**config.mk**
```make
export PLATFORM = asap7
export DESIGN_NAME = sprite_blitter_flat
export DESIGN_NICKNAME = d
export VERILOG_FILES = /design/src/rtl/sprite_blitter_if.sv /design/src/rtl/sprite_blitter.sv /design/src/flat_wrapper.sv
export SDC_FILE = /design/constraint.sdc
export NUM_CORES = 1
export LEC_CHECK = 0
export ABC_AREA = 1
export ABC_CLOCK_PERIOD_IN_PS = 190
export BUFFER_PORTS_ARGS = -buffer_cell BUFx2_ASAP7_75t_R
export CORE_MARGIN = 1.2
export CORE_UTILIZATION = 30
export CORNER = BC
export CTS_CLUSTER_DIAMETER = 8
export DETAILED_ROUTE_END_ITERATION = 8
export GPL_TIMING_DRIVEN = 0
export SETUP_SLACK_MARGIN = 10.0
export SYNTH_ARGS = -nofsm -noshare
export SYNTH_HDL_FRONTEND = slang
export SYNTH_SLANG_ARGS = --single-unit
```
**constraint.sdc**
```tcl
# times in ps, capacitances in fF
create_clock -name iCLOCK_50 -period 190 [get_ports iCLOCK_50]
set_input_delay 38 -clock iCLOCK_50 [delete_from_list [all_inputs] [get_ports iCLOCK_50]]
set_output_delay 38 -clock iCLOCK_50 [all_outputs]
set_load 5 [all_outputs]
```
**src/rtl/sprite_blitter_if.sv**
```systemverilog
// Sprite blitter bus: draw request, sprite ROM read port and VGA pixel write port.
// The blitter takes the slave side; the controller/ROM/VGA environment takes the master side.
interface sprite_blitter_if #(
    parameter int unsigned ADDR_W  = 12,
    parameter int unsigned COLOR_W = 3
);
    logic               idrawEn;
    logic [8:0]         ix_pos;
    logic [7:0]         iy_pos;
    logic [2:0]         isel;
    logic [ADDR_W-1:0]  orom_addr;
    logic [COLOR_W-1:0] irom_data;
    logic [8:0]         ox;
    logic [7:0]         oy;
    logic [COLOR_W-1:0] ocolor_out;
    logic               owriteEn;
    logic               obusy;
    logic               oDoneSignal;

    modport slave (
        input  idrawEn, ix_pos, iy_pos, isel, irom_data,
        output orom_addr, ox, oy, ocolor_out, owriteEn, obusy, oDoneSignal
    );

    modport master (
        output idrawEn, ix_pos, iy_pos, isel, irom_data,
        input  orom_addr, ox, oy, ocolor_out, owriteEn, obusy, oDoneSignal
    );
endinterface

```
**src/rtl/sprite_blitter.sv**
```systemverilog
// Generic sprite-to-framebuffer copier: rasters one SPR_W x SPR_H image from the sprite ROM
// to the VGA write port at one pixel per clock, with colour-key transparency and screen clipping.
module sprite_blitter #(
    parameter int unsigned SPR_W      = 16,
    parameter int unsigned SPR_H      = 52,
    parameter int unsigned NUM_SPR    = 7,
    parameter int unsigned ADDR_W     = 12,
    parameter int unsigned COLOR_W    = 3,
    parameter int unsigned ROM_LAT    = 1,
    parameter int unsigned TRANSP_EN  = 0,
    parameter logic [COLOR_W-1:0] TRANSP_CLR = '0,
    parameter int unsigned SCR_W      = 320,
    parameter int unsigned SCR_H      = 240
) (
    input  logic           iCLOCK_50,
    input  logic           iresetn,
    sprite_blitter_if.slave bus
);

    localparam int unsigned PIX = SPR_W * SPR_H;
    localparam int unsigned XW  = (SPR_W > 1) ? $clog2(SPR_W) : 1;
    localparam int unsigned YW  = (SPR_H > 1) ? $clog2(SPR_H) + 1 : 1;

    typedef enum logic [2:0] {IDLE, LATCH, RUN, FLUSH, DONE} state_t;

    state_t state, state_nx;

    logic [XW-1:0]     x_cnt;
    logic [YW-1:0]     y_cnt;
    logic [8:0]        x_org;
    logic [7:0]        y_org;
    logic [ADDR_W-1:0] addr_q;
    logic [2:0]        fl_cnt;
    logic [2:0]        sel_eff;
    logic [ADDR_W-1:0] base;
    logic              last_x;
    logic              last_pix;

    assign last_x   = (x_cnt == XW'(SPR_W - 1));
    assign last_pix = last_x && (y_cnt == YW'(SPR_H - 1));
    assign sel_eff  = (32'(bus.isel) < NUM_SPR) ? bus.isel : '0;
    assign base     = ADDR_W'(32'(sel_eff) * PIX);

    always_ff @(posedge iCLOCK_50) begin
        if (!iresetn) state <= IDLE;
        else          state <= state_nx;
    end

    always_comb begin
        state_nx  = state;
        bus.obusy = 1'b1;
        case (state)
            IDLE: begin
                bus.obusy = 1'b0;
                if (bus.idrawEn) state_nx = LATCH;
            end
            LATCH: state_nx = RUN;
            RUN:   if (last_pix) state_nx = FLUSH;
            FLUSH: if (fl_cnt == 3'(ROM_LAT - 1)) state_nx = DONE;
            DONE:  state_nx = IDLE;
            default: state_nx = IDLE;
        endcase
    end

    // Raster order makes the ROM address a plain incrementer from the sprite base.
    always_ff @(posedge iCLOCK_50) begin
        if (!iresetn) begin
            x_cnt  <= '0;
            y_cnt  <= '0;
            x_org  <= '0;
            y_org  <= '0;
            addr_q <= '0;
            fl_cnt <= '0;
        end else begin
            case (state)
                LATCH: begin
                    x_org  <= bus.ix_pos;
                    y_org  <= bus.iy_pos;
                    addr_q <= base;
                    x_cnt  <= '0;
                    y_cnt  <= '0;
                    fl_cnt <= '0;
                end
                RUN: begin
                    if (!last_pix) addr_q <= addr_q + ADDR_W'(1);
                    if (last_x) begin
                        x_cnt <= '0;
                        y_cnt <= y_cnt + YW'(1);
                    end else begin
                        x_cnt <= x_cnt + XW'(1);
                    end
                end
                FLUSH: fl_cnt <= fl_cnt + 3'd1;
                default: ;
            endcase
        end
    end

    assign bus.orom_addr = addr_q;

    logic       issue_v;
    logic [9:0] issue_x;
    logic [8:0] issue_y;

    assign issue_v = (state == RUN);
    assign issue_x = 10'(x_org) + 10'(x_cnt);
    assign issue_y = 9'(y_org) + 9'(y_cnt);

    logic       pv [ROM_LAT];
    logic [9:0] px [ROM_LAT];
    logic [8:0] py [ROM_LAT];

    always_ff @(posedge iCLOCK_50) begin
        if (!iresetn) begin
            for (int unsigned i = 0; i < ROM_LAT; i++) pv[i] <= 1'b0;
        end else begin
            pv[0] <= issue_v;
            for (int unsigned i = 1; i < ROM_LAT; i++) pv[i] <= pv[i-1];
        end
    end

    always_ff @(posedge iCLOCK_50) begin
        px[0] <= issue_x;
        py[0] <= issue_y;
        for (int unsigned i = 1; i < ROM_LAT; i++) begin
            px[i] <= px[i-1];
            py[i] <= py[i-1];
        end
    end

    logic tail_v, keyed, clipped, do_write;

    assign tail_v   = pv[ROM_LAT-1];
    assign keyed    = (TRANSP_EN != 0) && (bus.irom_data == TRANSP_CLR);
    assign clipped  = (px[ROM_LAT-1] >= 10'(SCR_W)) || (py[ROM_LAT-1] >= 9'(SCR_H));
    assign do_write = tail_v && !keyed && !clipped;

    // Suppressed pixels still occupy their slot, so draw timing never depends on content.
    always_ff @(posedge iCLOCK_50) begin
        if (!iresetn) begin
            bus.owriteEn    <= 1'b0;
            bus.oDoneSignal <= 1'b0;
            bus.ox          <= '0;
            bus.oy          <= '0;
            bus.ocolor_out  <= '0;
        end else begin
            bus.owriteEn    <= do_write;
            bus.oDoneSignal <= (state == DONE);
            if (do_write) begin
                bus.ox         <= px[ROM_LAT-1][8:0];
                bus.oy         <= py[ROM_LAT-1][7:0];
                bus.ocolor_out <= bus.irom_data;
            end
        end
    end

endmodule

```
**src/flat_wrapper.sv**
```systemverilog
// flat-port wrapper written by rule: the top's interface ports become plain ports
module sprite_blitter_flat 
#(
    parameter int unsigned SPR_W      = 16,
    parameter int unsigned SPR_H      = 52,
    parameter int unsigned NUM_SPR    = 7,
    parameter int unsigned ADDR_W     = 12,
    parameter int unsigned COLOR_W    = 3,
    parameter int unsigned ROM_LAT    = 1,
    parameter int unsigned TRANSP_EN  = 0,
    parameter logic [COLOR_W-1:0] TRANSP_CLR = '0,
    parameter int unsigned SCR_W      = 320,
    parameter int unsigned SCR_H      = 240
)
  (iCLOCK_50, iresetn, bus_idrawEn, bus_ix_pos, bus_iy_pos, bus_isel, bus_irom_data, bus_orom_addr, bus_ox, bus_oy, bus_ocolor_out, bus_owriteEn, bus_obusy, bus_oDoneSignal);
  sprite_blitter_if #(.ADDR_W(ADDR_W), .COLOR_W(COLOR_W)) bus_i ();
  input  logic iCLOCK_50;
  input  logic iresetn;
  input wire logic [$bits(bus_i.idrawEn)-1:0] bus_idrawEn;
  input wire logic [$bits(bus_i.ix_pos)-1:0] bus_ix_pos;
  input wire logic [$bits(bus_i.iy_pos)-1:0] bus_iy_pos;
  input wire logic [$bits(bus_i.isel)-1:0] bus_isel;
  input wire logic [$bits(bus_i.irom_data)-1:0] bus_irom_data;
  output wire logic [$bits(bus_i.orom_addr)-1:0] bus_orom_addr;
  output wire logic [$bits(bus_i.ox)-1:0] bus_ox;
  output wire logic [$bits(bus_i.oy)-1:0] bus_oy;
  output wire logic [$bits(bus_i.ocolor_out)-1:0] bus_ocolor_out;
  output wire logic [$bits(bus_i.owriteEn)-1:0] bus_owriteEn;
  output wire logic [$bits(bus_i.obusy)-1:0] bus_obusy;
  output wire logic [$bits(bus_i.oDoneSignal)-1:0] bus_oDoneSignal;
  assign bus_i.idrawEn = bus_idrawEn;
  assign bus_i.ix_pos = bus_ix_pos;
  assign bus_i.iy_pos = bus_iy_pos;
  assign bus_i.isel = bus_isel;
  assign bus_i.irom_data = bus_irom_data;
  assign bus_orom_addr = bus_i.orom_addr;
  assign bus_ox = bus_i.ox;
  assign bus_oy = bus_i.oy;
  assign bus_ocolor_out = bus_i.ocolor_out;
  assign bus_owriteEn = bus_i.owriteEn;
  assign bus_obusy = bus_i.obusy;
  assign bus_oDoneSignal = bus_i.oDoneSignal;
  sprite_blitter #(.SPR_W(SPR_W), .SPR_H(SPR_H), .NUM_SPR(NUM_SPR), .ADDR_W(ADDR_W), .COLOR_W(COLOR_W), .ROM_LAT(ROM_LAT), .TRANSP_EN(TRANSP_EN), .TRANSP_CLR(TRANSP_CLR), .SCR_W(SCR_W), .SCR_H(SCR_H)) u_core (.iCLOCK_50(iCLOCK_50), .iresetn(iresetn), .bus(bus_i));
endmodule
```
Yosys cells after proc, flatten, opt, wreduce, memory -nomap -nowiden:

Memories as Yosys holds them, arrays and structs flattened.
Cells that the tools add are included.

* register bits after elaboration: 68
* bits in writable memories: 20
* input port bits: 26
* output and inout bits: 35
* logic and storage cells: 65
* memories: 3

Memories
* u_core.px: words 1, bits a word 10, rd ports 1, clocked after memory_dff 0, write ports 1, RTL line sprite_blitter.sv:110 `logic [9:0] px [ROM_LAT];`
* u_core.py: words 1, bits a word 9, rd ports 1, clocked after memory_dff 0, write ports 1, RTL line sprite_blitter.sv:111 `logic [8:0] py [ROM_LAT];`
* u_core.pv: words 1, bits a word 1, rd ports 1, clocked after memory_dff 0, write ports 1, RTL line sprite_blitter.sv:109 `logic pv [ROM_LAT];`

* $add $sub $neg: 6
* $mul: 1
* magnitude comparators: 3
* equality and inequality tests: 11
* mux-type cells: 17
* reduce and logical (&&, ||, !) cells: 12

Operators with widths (count)
* 12-bit case mux with 2 select lines: 1
* 7-bit case mux with 2 select lines: 1
* 12-bit by 1-bit adder with 12-bit output, second input constant: 1
* 12-bit two-way mux: 1
* 3-bit two-way mux: 4
* 3-bit case mux with 4 select lines: 1
* 9-bit by 4-bit adder with 10-bit output: 1
* 10-bit by 9-bit >= comparator with 1-bit output, second input constant: 1
* 8-bit by 7-bit adder with 9-bit output: 1
* 9-bit by 8-bit >= comparator with 1-bit output, second input constant: 1
* 4-bit case mux with 2 select lines: 1
* 7-bit by 1-bit adder with 7-bit output, second input constant: 1
* 7-bit by 6-bit equality test with 1-bit output, second input constant: 1
* 7-bit two-way mux: 1
* 3-bit by 2-bit equality test with 1-bit output, second input constant: 2
* 3-bit logical NOT: 2
* 3-bit by 4-bit multiplier with 6-bit output, second input constant: 1
* 2-bit by 1-bit inequality test with 1-bit output, second input constant: 3
* 3-bit case mux with 2 select lines: 1
* 1-bit two-way mux: 5
* 4-bit by 1-bit adder with 4-bit output, second input constant: 1
* 4-bit equality test, second input constant: 1
* 4-bit two-way mux: 1
* 2-bit inequality test, second input constant: 2
* other kinds (11): 14

Depth between registers and ports, before layout:

Gate-level depths: netlist (run 1).
An unclocked memory read counts as a cell.

* depth after elaboration: 5
* gate-level depth with buffers: 9
* mapped depth without buffers: 9

Worst setup path after synthesis (run 1):

No wires, ideal clock.

* kind: reg-to-reg
* start point: register u_core.x_cnt[1]
* end point: memory u_core.px[0][5]
* setup time: 15.1 ps
* data arrival time: 174.4 ps
* required time: 174.9 ps
* slack: 0.5 ps
* stages on the path, launching flop included: 7
* buffers on the path: 0
* period minus slack after synthesis: 189.5 ps
* cells stage by stage: DFFHQNx1 > INVx1 > FAx1 > INVx1 > AO21x1 > NAND2x1 > XOR2x2

* cells in the longest elaborated chain, start to end: 1

RTL lines
* start, declared: RTL line sprite_blitter.sv:28 `logic [XW-1:0] x_cnt;`
* start signal, assigned: RTL line sprite_blitter.sv:90 `x_cnt <= x_cnt + XW'(1);`
* 9-bit by 4-bit adder with 10-bit output: RTL line sprite_blitter.sv:106 `assign issue_x = 10'(x_org) + 10'(x_cnt);`
* net u_core.issue_x[5]: RTL line sprite_blitter.sv:102 `logic [9:0] issue_x;`
* end, declared: RTL line sprite_blitter.sv:110

The timed path passes the listed nets, and every way through them passes these cells.

Worst setup path after layout (run 1):

* start point: register u_core.state[2]
* end point: output port bus_obusy

* cells in the longest elaborated chain, start to end: 2

RTL lines
* start, declared: RTL line sprite_blitter.sv:26 `state_t state, state_nx;`
* start signal, assigned: RTL line sprite_blitter.sv:46 `else state <= state_nx;`
* 3-bit logical NOT: RTL line sprite_blitter.sv:52 `case (state)`
* 1-bit two-way mux: RTL line sprite_blitter.sv:52
* end, declared: RTL line flat_wrapper.sv:29 `output wire logic [$bits(bus_i.obusy)-1:0] bus_obusy;`

Every way passes these cells.

==> results.md, run 1 <==
* Outcome: finished, final reports clean
* Area growth, synth to finish at 22.81%
* Capture point of the worst reg-to-reg path: u_core.py[0][6]$_DFF_P_
* Category of the worst setup path launch point: register
* Insertion delay of the later-clocked pin in the worst-skew pair at roughly 51 ps
* Max-capacitance violation count at 0
* Final-layout worst hold slack at 5.539 ps
* Global-route wire length before repair at between 2000 and 2500 µm
* Synth async-reset ratio at 0%
* Net switching power at around 0.0012 W
* RD Place Congestion at around 0.54
* Leading cell types in the layout, fill and taps excluded: BUFx2_ASAP7_75t_R (82), DFFHQNx1_ASAP7_75t_R (82), INVx1_ASAP7_75t_R (71)
* Synth Warn # at 1
* Count of port buffers added during placement at 59
* Worst EP required at between 150 and 200 ps
* Post-synthesis area per instance at ~0.13 µm²
* Static Leakage at roughly 54 nW
* Chip height at about 17 µm
* Core Rows at 54
* Worst voltage drop across the vdd grid at between 0.007 and 0.008 V
* Starting density of the core at between 30% and 40%
* Post-route DRC at 0
* Total die area at between 300 and 400 µm²
* Final setup skew at just under 4 ps
* Yosys reg bits at 88
* R2r setup slk at between 8 and 9 ps
* Clock tree from TritonCTS: done
* CP Capture Type: primary output
* Path depth of the worst reg2reg path at 7
* Path type of the worst setup path: reg -> out
* Slew Limit Fails at 0
* Number of buffers inserted during clock tree synthesis at 9
* Commonest register cell after synthesis: DFFHQNx1_ASAP7_75t_R
* Core Footprint at ~220 µm²
* Detailed Route Iter0 Violations at 85
* Largest net degree at the start of global routing at 17
* Count of mapped cells out of synthesis at roughly 530
* Routed via count at about 4600
* Multi-input logic area at 36.06 µm²
* Setup violations, final at 0
* Number of levels the H-tree was split into at 3
* Switching portion of total power at 40.08%
* Overflow after GRT at 0
* Nets in the synthesized netlist at 559
* Final critical-path share of the clock period at between 90% and 100%
* Place WS at -16.87 ps
* Number of detailed-route iterations in the first pass at 3
* Root Buffer: BUFx4_ASAP7_75t_R
* Proportion of power drawn by the clock network at between 10% and 20%
* Portion of total power attributed to sequential cells at 38.7%
* Overall global routing resource usage at 5.467%
* Antenna Violating Nets Remaining at 0
* Peak fanout along the critical path at 4
* Power share of the combinational group at 46.5%
* Number of nets in the layout at approximately 690
* Max-slew headroom at the worst pin at 82.54%
* Number of global-route vias before repair at around 4400
* Count of cell types in the netlist at 32
* Total clock sinks at between 80 and 90
* DR WL/cell at roughly 1.7 µm
* Clock-pin slew on the worst setup and hold paths at around 22 ps
* DP HPWL at ~1000 µm
* Min Tclk post-route at approximately 180 ps
* Hold/Removal Path Class: in -> reg
* IO Pins at 61
* Fraction of final layout cells with drive strength greater than 1 at ~40%
* Cell-internal power at roughly 0.0018 W
* Fill count at 1074
* PD cells at about 36000 nW/µm²
* Startpoint of the worst register-to-register path: u_core.y_cnt[0]$_SDFFE_PN0P_
* Chip Width at about 17 µm
* Highest Clock Rate at approximately 5400 MHz
* Routed WL at approximately 1300 µm
* Share of synthesized area occupied by flip-flops and latches at between 30% and 40%
* Setup repair after global routing missed its margin: true
* Hold Violations, Final at 0
* Launch point of the worst hold path: bus_ix_pos[5]
* Synthesized cell area at 66.92 µm²
* Routed vias/inst at about 6.0
* Number of instances on the worst hold path at 2
* Storage element area at roughly 26 µm²
* Endpoint of the worst hold-timing path: u_core.x_org[5]$_SDFFE_PN0P_
* Slew @ Worst Pin at 55.87 ps
* CTS Buffer Depth at 2
* Arrival time of the worst setup path at between 100 and 150 ps
* Worst Slack Setup Final at around 5.8 ps
* Number of antenna repair diodes at 0
[power by group through the flow]
stage	Combinational (W)	Sequential, W	Clock, W
after floorplan	0.00101	0.00116	0
after detailed placement	0.00120	0.00118	0
final	0.00136	0.00114	0.000433
after global placement	0.00119	0.00117	0
after CTS	0.00127	0.00114	0.000441
after global routing	0.00143	0.00115	0.000461
[flip-flops by register name (all words and copies together) (netlist names)]
name and count:
u_core.bus.oDoneSignal 1, u_core.bus.ocolor_out 3, u_core.bus.orom_addr 12, u_core.bus.owriteEn 1
u_core.bus.ox 9, u_core.bus.oy 8, u_core.fl_cnt 3, u_core.pv 1
u_core.px 10, u_core.py 9, u_core.state 3, u_core.x_cnt 4
u_core.x_org 9, u_core.y_cnt 7, u_core.y_org 8
[layout make-up]
class / instances / share of cell area (%)
plain buffers: 20 / 2.164
clock buffers: 10 / 1.260
clock inverters: 6 / 1.011
inverters: 87 / 5.109
multi-input cells: 336 / 43.87
flip-flops and latches: 88 / 31.33
well taps: 108 / 3.832
repair buffers: 117 / 11.42
[metal layers]
layer,wire [µm],vias up,track usage (%)
M7,0,-,0
M6,0,0,0
M5,43,0,1.514
M4,90,46,2.405
M3,666,159,11.16
M2,537,2471,11.54
M1,-,1932,-
[how the worst max path moves through the flow]
stage,start,to,slack [ps],cells after the start
global route,u_core.state[2]$_SDFFE_PN0P_,bus_obusy,1,3
global placement,u_core.state[1]$_SDFFE_PN0P_,u_core.bus.orom_addr[9]$_SDFFE_PN0P_,-18,8
finish,u_core.state[2]$_SDFFE_PN0P_,bus_obusy,6,3
floorplan,u_core.state[0]$_SDFFE_PN0P_,u_core.bus.orom_addr[6]$_SDFFE_PN0P_,3,8
detailed placement,u_core.state[1]$_SDFFE_PN0P_,u_core.bus.orom_addr[9]$_SDFFE_PN0P_,-17,8
CTS,u_core.state[0]$_SDFFE_PN0P_,bus_obusy,5,3
[metrics by stage]
stage	cells	area (µm²)	setup TNS, ps	total power, W	util, %
2_1_floorplan	531	67.00	0	0.002176	-
4_1_cts	732	78.24	0	0.002843	36.13
5_1_grt	772	82.19	0	0.003036	37.96
3_5_place_dp	698	74.45	-256.6	0.002372	34.38
3_3_place_gp	698	74.45	-252.2	0.002361	34.38
6_report	772	82.19	0	0.002936	37.96
[cell usage after synthesis (3+ instances only)]
cell / n / share of area, %
DFFHQNx1_ASAP7_75t_R: 88 / 38
BUFx2_ASAP7_75t_R: 15 / 1.6
AND3x1_ASAP7_75t_R: 16 / 2.1
NAND2x2_ASAP7_75t_R: 4 / 0.87
AOI21x1_ASAP7_75t_R: 45 / 7.8
NAND3x1_ASAP7_75t_R: 3 / 0.72
OA211x2_ASAP7_75t_R: 7 / 1.2
AO21x1_ASAP7_75t_R: 22 / 2.9
AND2x2_ASAP7_75t_R: 9 / 1.2
OAI21x1_ASAP7_75t_R: 38 / 6.6
INVx1_ASAP7_75t_R: 81 / 5.3
NOR2x1_ASAP7_75t_R: 59 / 7.7
XNOR2x2_ASAP7_75t_R: 6 / 1.4
INVx2_ASAP7_75t_R: 5 / 0.44
OR4x1_ASAP7_75t_R: 3 / 0.46
OA21x2_ASAP7_75t_R: 31 / 4.7
NAND2x1_ASAP7_75t_R: 59 / 7.7
XOR2x2_ASAP7_75t_R: 18 / 4.3
BUFx3_ASAP7_75t_R: 3 / 0.39
[logic make-up after synthesis]
kind of cell,share of synthesized area (%)
xor gates and xnor gates,5.752
and+or+nand+nor,22.16
AOI/OAI and AO/OA,24.42
buffers and inverters,8.322
adders and majority gates,1.002
DFF,38.34
[worst max-delay path, cell delays in order, from the launching register on]
cell and delay (ps):
DFFHQNx1_ASAP7_75t_R 46, AND2x4_ASAP7_75t_R 22, NAND2x1_ASAP7_75t_R 8, BUFx3_ASAP7_75t_R 18
[what timing repair did]
| item | 4_1_cts | 5_1_grt |
|---|---|---|
| pin swaps | 3 | 11 |
| resized for setup | 15 | 22 |
| gates cloned | 0 | 1 |
| setup endpoints to repair | 47 | 25 |
| hold endpoints to repair | 4 | 8 |
| hold buffers | 4 | 8 |
| setup buffers | 14 | 31 |
(Power assumes the default switching activity.)
==> run 2, diff against run 1 <==
--- a/config.mk
+++ b/config.mk
@@ -6,7 +6,7 @@
 export NUM_CORES = 1
 export LEC_CHECK = 0
 export ABC_AREA = 1
-export ABC_CLOCK_PERIOD_IN_PS = 190
+export ABC_CLOCK_PERIOD_IN_PS = 228
 export BUFFER_PORTS_ARGS = -buffer_cell BUFx2_ASAP7_75t_R
 export CORE_MARGIN = 1.2
 export CORE_UTILIZATION = 30
==> constraint.sdc (replaced) <==
# times in ps, capacitances in fF
create_clock -name iCLOCK_50 -period 228 [get_ports iCLOCK_50]
set_input_delay 45.6 -clock iCLOCK_50 [delete_from_list [all_inputs] [get_ports iCLOCK_50]]
set_output_delay 45.6 -clock iCLOCK_50 [all_outputs]
set_load 5 [all_outputs]
==> run 2 against run 1 <==
Clock power rose by 0.9%. Largest cell class unchanged. Clock skew grew 0.65 ps. Core utilization fell by 2.2 points. Worst hold slack improved by 1.0 ps. Critical endpoint is now u_core.bus.orom_addr[3]$_SDFFE_PN0P_. Critical path depth increased by 5. Final cell count down 7.5%. Sequential power is 16% lower. Combinational power shrank 28%. Register-to-register slack gained 10 ps.
==> results.md, run 2 (synthesized netlist as in run 1, its figures left out) <==
* Overflow after GRT at 0
* Fraction of final layout cells with drive strength greater than 1 at a little under a third
* Number of nets in the layout at 629
* Leading cell types in the layout, fill and taps excluded: DFFHQNx1_ASAP7_75t_R (88), INVx1_ASAP7_75t_R (81), BUFx2_ASAP7_75t_R (73)
* Antenna Violating Nets Remaining at 0
* Slew Limit Fails at 0
* Starting density of the core at approximately 31%
* Min Tclk post-route at between 200 and 250 ps
* Hold/Removal Path Class: in -> reg
* Category of the worst setup path launch point: register
* PD cells at a little over 30000 nW/µm²
* Total die area at roughly 300 µm²
* Flip-flop count of the largest register, all copies and words added at 12
* Worst stage delay on the critical path at 52 ps
* DP HPWL at around 990 µm
* IO Pins at approximately 60
* Post-Route Setup TNS at 0 ps
* List of cells traversed by the critical path: AND2x4, NAND2x2, INVx6, OAI21x1, NAND2x2, BUFx6f, NAND2x1, AOI21x1
* Routed M3 length at ~590 µm
* CTS Buffer Depth at 2
* Most crowded layer after global routing: M2
* Max-capacitance violation count at 0
* M2 global-route usage at approximately 11%
* M2 routed wirelength after detailed routing at just over 500 µm
* GR Util M3 at between 10% and 20%
* Final critical-path share of the clock period at between 90 and 100%
* Max-slew headroom at the worst pin at between 80% and 90%
* Clock tree from TritonCTS: done
* Post-route DRC at 0
* Worst Path Buf+Inv at 2
* Detailed Route Iter0 Violations at 44
* Most common cell after layout, fill and taps aside: DFFHQNx1_ASAP7_75t_R
* Slew @ Worst Pin at 57.85 ps
* Worst voltage drop across the vdd grid at ~0.0067 V
* Core Rows at 54
* Routed vias/inst at 6.064
* Routed WL at roughly 1200 µm
* Setup repair after global routing missed its margin: false
* Final setup skew at between 4 and 5 ps
* Number of antenna repair diodes at 0
* Outcome: finished, final reports clean
* Final core utilization at a little over a third
* DR WL/cell at approximately 1.7 µm
* Area growth, synth to finish at 15.60%
* Setup violations, final at 0
* RD Place Congestion at ~0.54
* Overall global routing resource usage at about 5.2%
* Peak fanout along the critical path at 10
* Chip Width at approximately 17 µm
* Postcts setup bufs at 0
* Highest Clock Rate at 4783 MHz
* Path type of the worst setup path: reg -> reg
* Core Footprint at roughly 220 µm²
* Family of cells with the greatest summed delay on the critical path: simple AND/OR/NAND/NOR gates
* Root Buffer: BUFx4_ASAP7_75t_R
* Worst EP required at 267 ps
* Static Leakage at approximately 46 nW
* Cell seen most often among critical-path stages: NAND2x2_ASAP7_75t_R
* Count of port buffers added during placement at 59
* Routed via count at around 4300
* Global-route wire length before repair at between 2000 and 2500 µm
* M4 track demand over resource at 2.095%
* Number of levels the H-tree was split into at 3
* Clock-pin slew on the worst setup and hold paths at around 25 ps
* Chip height at about 17 µm
* Arrival time of the worst setup path at 248 ps
* CP Capture Type: register
* Total clock sinks at 88
* Hold Violations, Final at 0
* Number of detailed-route iterations in the first pass at 4
* Total M4 wirelength after detailed routing at around 90 µm
* Insertion delay of the later-clocked pin in the worst-skew pair at around 51 ps
* Largest net degree at the start of global routing at 19
* Number of global-route vias before repair at ~4300
* Number of buffers inserted during clock tree synthesis at 9
* Slowest cell on crit path: DFFHQNx1_ASAP7_75t_R
==> run 2: final timing paths <==
kind / start / end / slack [ps] / cells past startpoint
setup reg to reg: u_core.state[0]$_SDFFE_PN0P_ / u_core.bus.orom_addr[3]$_SDFFE_PN0P_ / 19 / 8
setup / recovery: u_core.state[0]$_SDFFE_PN0P_ / u_core.bus.orom_addr[3]$_SDFFE_PN0P_ / 19 / 8
hold reg to reg: u_core.py[0][3]$_DFF_P_ / u_core.bus.oy[3]$_SDFFE_PN0P_ / 31 / 1
hold / removal: bus_iy_pos[2] / u_core.y_org[2]$_SDFFE_PN0P_ / 7 / 2
==> run 2: report_power, final <==
group          internal [W]  switching, W  total [W]
clock              0.000184      0.000253   0.000437
sequential         0.000845      0.000107   0.000952
combinational      0.000389      0.000596   0.000985
total               0.00142      0.000956    0.00237
==> run 2: metrics by stage <==
step	hold slack [ps]	worst slack [ps]	instances	total power [W]	instance area [µm²]
global route	4.216	11.31	714	0.002458	77.36
finish	6.578	18.92	714	0.002374	77.36
CTS	5.602	17.93	714	0.002394	77.35
global placement	32.40	21.68	698	0.001967	74.37
floorplan	32.12	38.54	531	0.001813	66.92
detailed placement	32.60	21.30	698	0.001974	74.37
==> run 2: worst reg2reg max path: cells and delay by family, from the launching register on <==
family | cells | stage delay (ps)
AND/OR/NAND/NOR | 4 | 75
AO/OA/AOI/OAI | 2 | 33
flip-flops | 1 | 52
buffers and inverters | 2 | 38
==> run 2: metal layers <==
metal	part of all wire, %	up-vias
M1	-	1817
M2	41	2296
M3	47	164
M4	7.1	53
M5	4.7	0
M6	0	0
M7	0	-
==> run 2: cell type report <==
class	count	area (µm²)
Sequential cell	88	25.66
Timing Repair Buffer	59	4.301
Tap cell	108	3.149
Multi-Input combinational cell	336	35.69
Inverter	87	3.951
Clock inverter	6	1.618
Fill cell	1030	139.2
Clock buffer	10	1.356
Buffer	20	1.633
==> run 2: timing repair <==
action | CTS | global route
endpoints found under the setup margin | 0 | 1
endpoints found under the hold margin | 0 | 0
gates resized for setup | 0 | 1
hold buffers | 0 | 0
==> run 3, diff against run 2 <==
--- a/config.mk
+++ b/config.mk
@@ -7,7 +7,7 @@
 export LEC_CHECK = 0
 export ABC_AREA = 1
 export ABC_CLOCK_PERIOD_IN_PS = 228
-export BUFFER_PORTS_ARGS = -buffer_cell BUFx2_ASAP7_75t_R
+export BUFFER_PORTS_ARGS = -buffer_cell BUFx3_ASAP7_75t_R
 export CORE_MARGIN = 1.2
 export CORE_UTILIZATION = 30
 export CORNER = BC
==> run 3 against run 2 <==
Global-route usage is essentially flat. Routed wire length shrank 0.48%. First-iteration DRC count grew 66%. Maximum frequency shrank 0.17%. Core utilization grew 0.18 points. Sequential cell count is the same.
==> results.md, run 3 (synthesized netlist as in run 1, its figures left out) <==
* Post-route DRC at 0
* Area growth, synth to finish at 16.17%
* Max-slew headroom at the worst pin at about 83%
* Max-capacitance violation count at 0
* Number of nets in the layout at between 600 and 700
* CP Capture Type: register
* Clock-pin slew on the worst setup and hold paths at 23 ps
* Outcome: finished, final reports clean
* Leading cell types in the layout, fill and taps excluded: DFFHQNx1_ASAP7_75t_R (87), INVx1_ASAP7_75t_R (81), BUFx3_ASAP7_75t_R (63)
* Setup violations, final at 0
* Root Buffer: BUFx4_ASAP7_75t_R
* Largest net degree at the start of global routing at 18
* Category of the worst setup path launch point: register
* Global-route wire length before repair at between 2000 and 2500 µm
* Slew Limit Fails at 0
* Static Leakage at 47.92 nW
* Number of hold buffers added after CTS at 0
* Post-Route Setup TNS at 0 ps
* Worst stage delay on the critical path at around 52 ps
* Slew @ Worst Pin at 54.77 ps
* Worst voltage drop across the vdd grid at 0.006091 V
* Most common cell after layout, fill and taps aside: DFFHQNx1_ASAP7_75t_R
* RD Place Congestion at 0.5345
* M2 routed wirelength after detailed routing at around 510 µm
* Path type of the worst setup path: reg -> reg
* Flip-flop count of the largest register, all copies and words added at 12
* Routed M3 length at slightly below 600 µm
* Highest Clock Rate at 4775 MHz
* Total M4 wirelength after detailed routing at ~93 µm
* Final-layout worst hold slack at 6.630 ps
* Fraction of final layout cells with drive strength greater than 1 at a little under a third
* Number of antenna repair diodes at 0
* DR WL/cell at 1.735 µm
* Slowest cell on crit path: DFFHQNx1_ASAP7_75t_R
* Overflow after GRT at 0
* Arrival time of the worst setup path at 248 ps
* Chip Width at between 15 and 20 µm
* PD cells at 30690 nW/µm²
* Worst EP required at ~270 ps
* DP HPWL at roughly 1000 µm
* Final core utilization at a little over a third
* Number of detailed-route iterations in the first pass at 4
* Routed WL at between 1000 and 1500 µm
* IO Pins at 61
* Insertion delay of the later-clocked pin in the worst-skew pair at a little over 50 ps
* CTS Buffer Depth at 2
* Final setup skew at ~3.4 ps
* Detailed Route Iter0 Violations at 73
* Clock tree from TritonCTS: done
* Hold Violations, Final at 0
* Number of global-route vias before repair at 4265
* Overall global routing resource usage at slightly above 5%
* Setup repair after global routing missed its margin: false
* Total clock sinks at 88
* Number of buffers inserted during clock tree synthesis at 9
* Peak fanout along the critical path at 10
* Number of levels the H-tree was split into at 3
* List of cells traversed by the critical path: INVx2, NAND2x2, INVx6, OAI21x1, NAND2x2, BUFx6f, NAND2x1, AOI21x1
* Total die area at ~300 µm²
* Routed vias/inst at a little under 6
* Chip height at 17.34 µm
* Min Tclk post-route at roughly 210 ps
* Starting density of the core at a little under a third
* Hold/Removal Path Class: in -> reg
* Count of port buffers added during placement at approximately 60
* Core Footprint at 216.5 µm²
* Postcts setup bufs at 0
* Core Rows at 54
* Fill count at around 1000
* Antenna Violating Nets Remaining at 0
* Cell seen most often among critical-path stages: NAND2x2_ASAP7_75t_R
* Routed via count at ~4300
* Final critical-path share of the clock period at 91.86%
run 3: changes by cell type in the layout (fill, tap and decap cells not counted), sizes merged:
cell | previous run | this run
CKINVDC | 4 | 2
INV | 89 | 91
run 3: what timing repair did:
| item | CTS | global route |
|---|---|---|
| endpoints found under the hold margin | 0 | 0 |
| gates resized for setup | 0 | 2 |
| setup endpoints to repair | 0 | 2 |
run 3: layout make-up:
| cell class | instances | area, µm² | area share (%) |
|---|---|---|---|
| multi-input combinational | 336 | 35.69 | 45.91 |
| sequential | 88 | 25.68 | 33.03 |
| timing repair buffer | 59 | 5.161 | 6.639 |
| inverter | 87 | 3.951 | 5.083 |
| tap | 108 | 3.149 | 4.051 |
| buffer | 20 | 1.633 | 2.101 |
| clock buffer | 10 | 1.356 | 1.744 |
| clock inverter | 6 | 1.123 | 1.444 |
run 3: path summary, 6_finish.rpt:
check / cells past startpoint / slack, ps / start / to
worst max-delay path: 8 / 19 / u_core.state[1]$_SDFFE_PN0P_ / u_core.bus.orom_addr[3]$_SDFFE_PN0P_
worst min-delay path: 3 / 7 / bus_ix_pos[2] / u_core.x_org[2]$_SDFFE_PN0P_
worst max register to register: 8 / 19 / u_core.state[1]$_SDFFE_PN0P_ / u_core.bus.orom_addr[3]$_SDFFE_PN0P_
worst min register to register: 1 / 30 / u_core.py[0][2]$_DFF_P_ / u_core.bus.oy[2]$_SDFFE_PN0P_
run 3: worst max-delay path: cells and delay by family, from the launching register on:
family	cells	cell delay (ps)
buf+inv	3	55
compound gates	2	32
simple gates	3	48
flops	1	52
run 3: stage by stage:
stage	setup WS (ps)	power, W	area, µm²	std cells
after detailed placement	20.80	0.001999	75.23	698
after global routing	10.46	0.002469	77.74	714
after floorplan	38.54	0.001813	66.92	531
after CTS	17.57	0.002405	77.71	714
final	18.57	0.002386	77.74	714
after global placement	21.52	0.001992	75.23	698
run 3: layer usage:
layer	global-route usage [%]	vias up	share of wire, %
M7	0	-	0
M6	0	0	0
M5	1.514	0	3.3
M4	2.224	40	7.5
M3	10.32	148	48
M2	11.29	2254	41
M1	-	1817	-
run 3: report_power, final:
part	leakage [nW]	switching (W)	internal (W)
combinational	31.8	0.000598	0.000412
clock	1.72	0.000244	0.000179
sequential	14.4	0.000106	0.000846
total	47.9	0.000948	0.00144
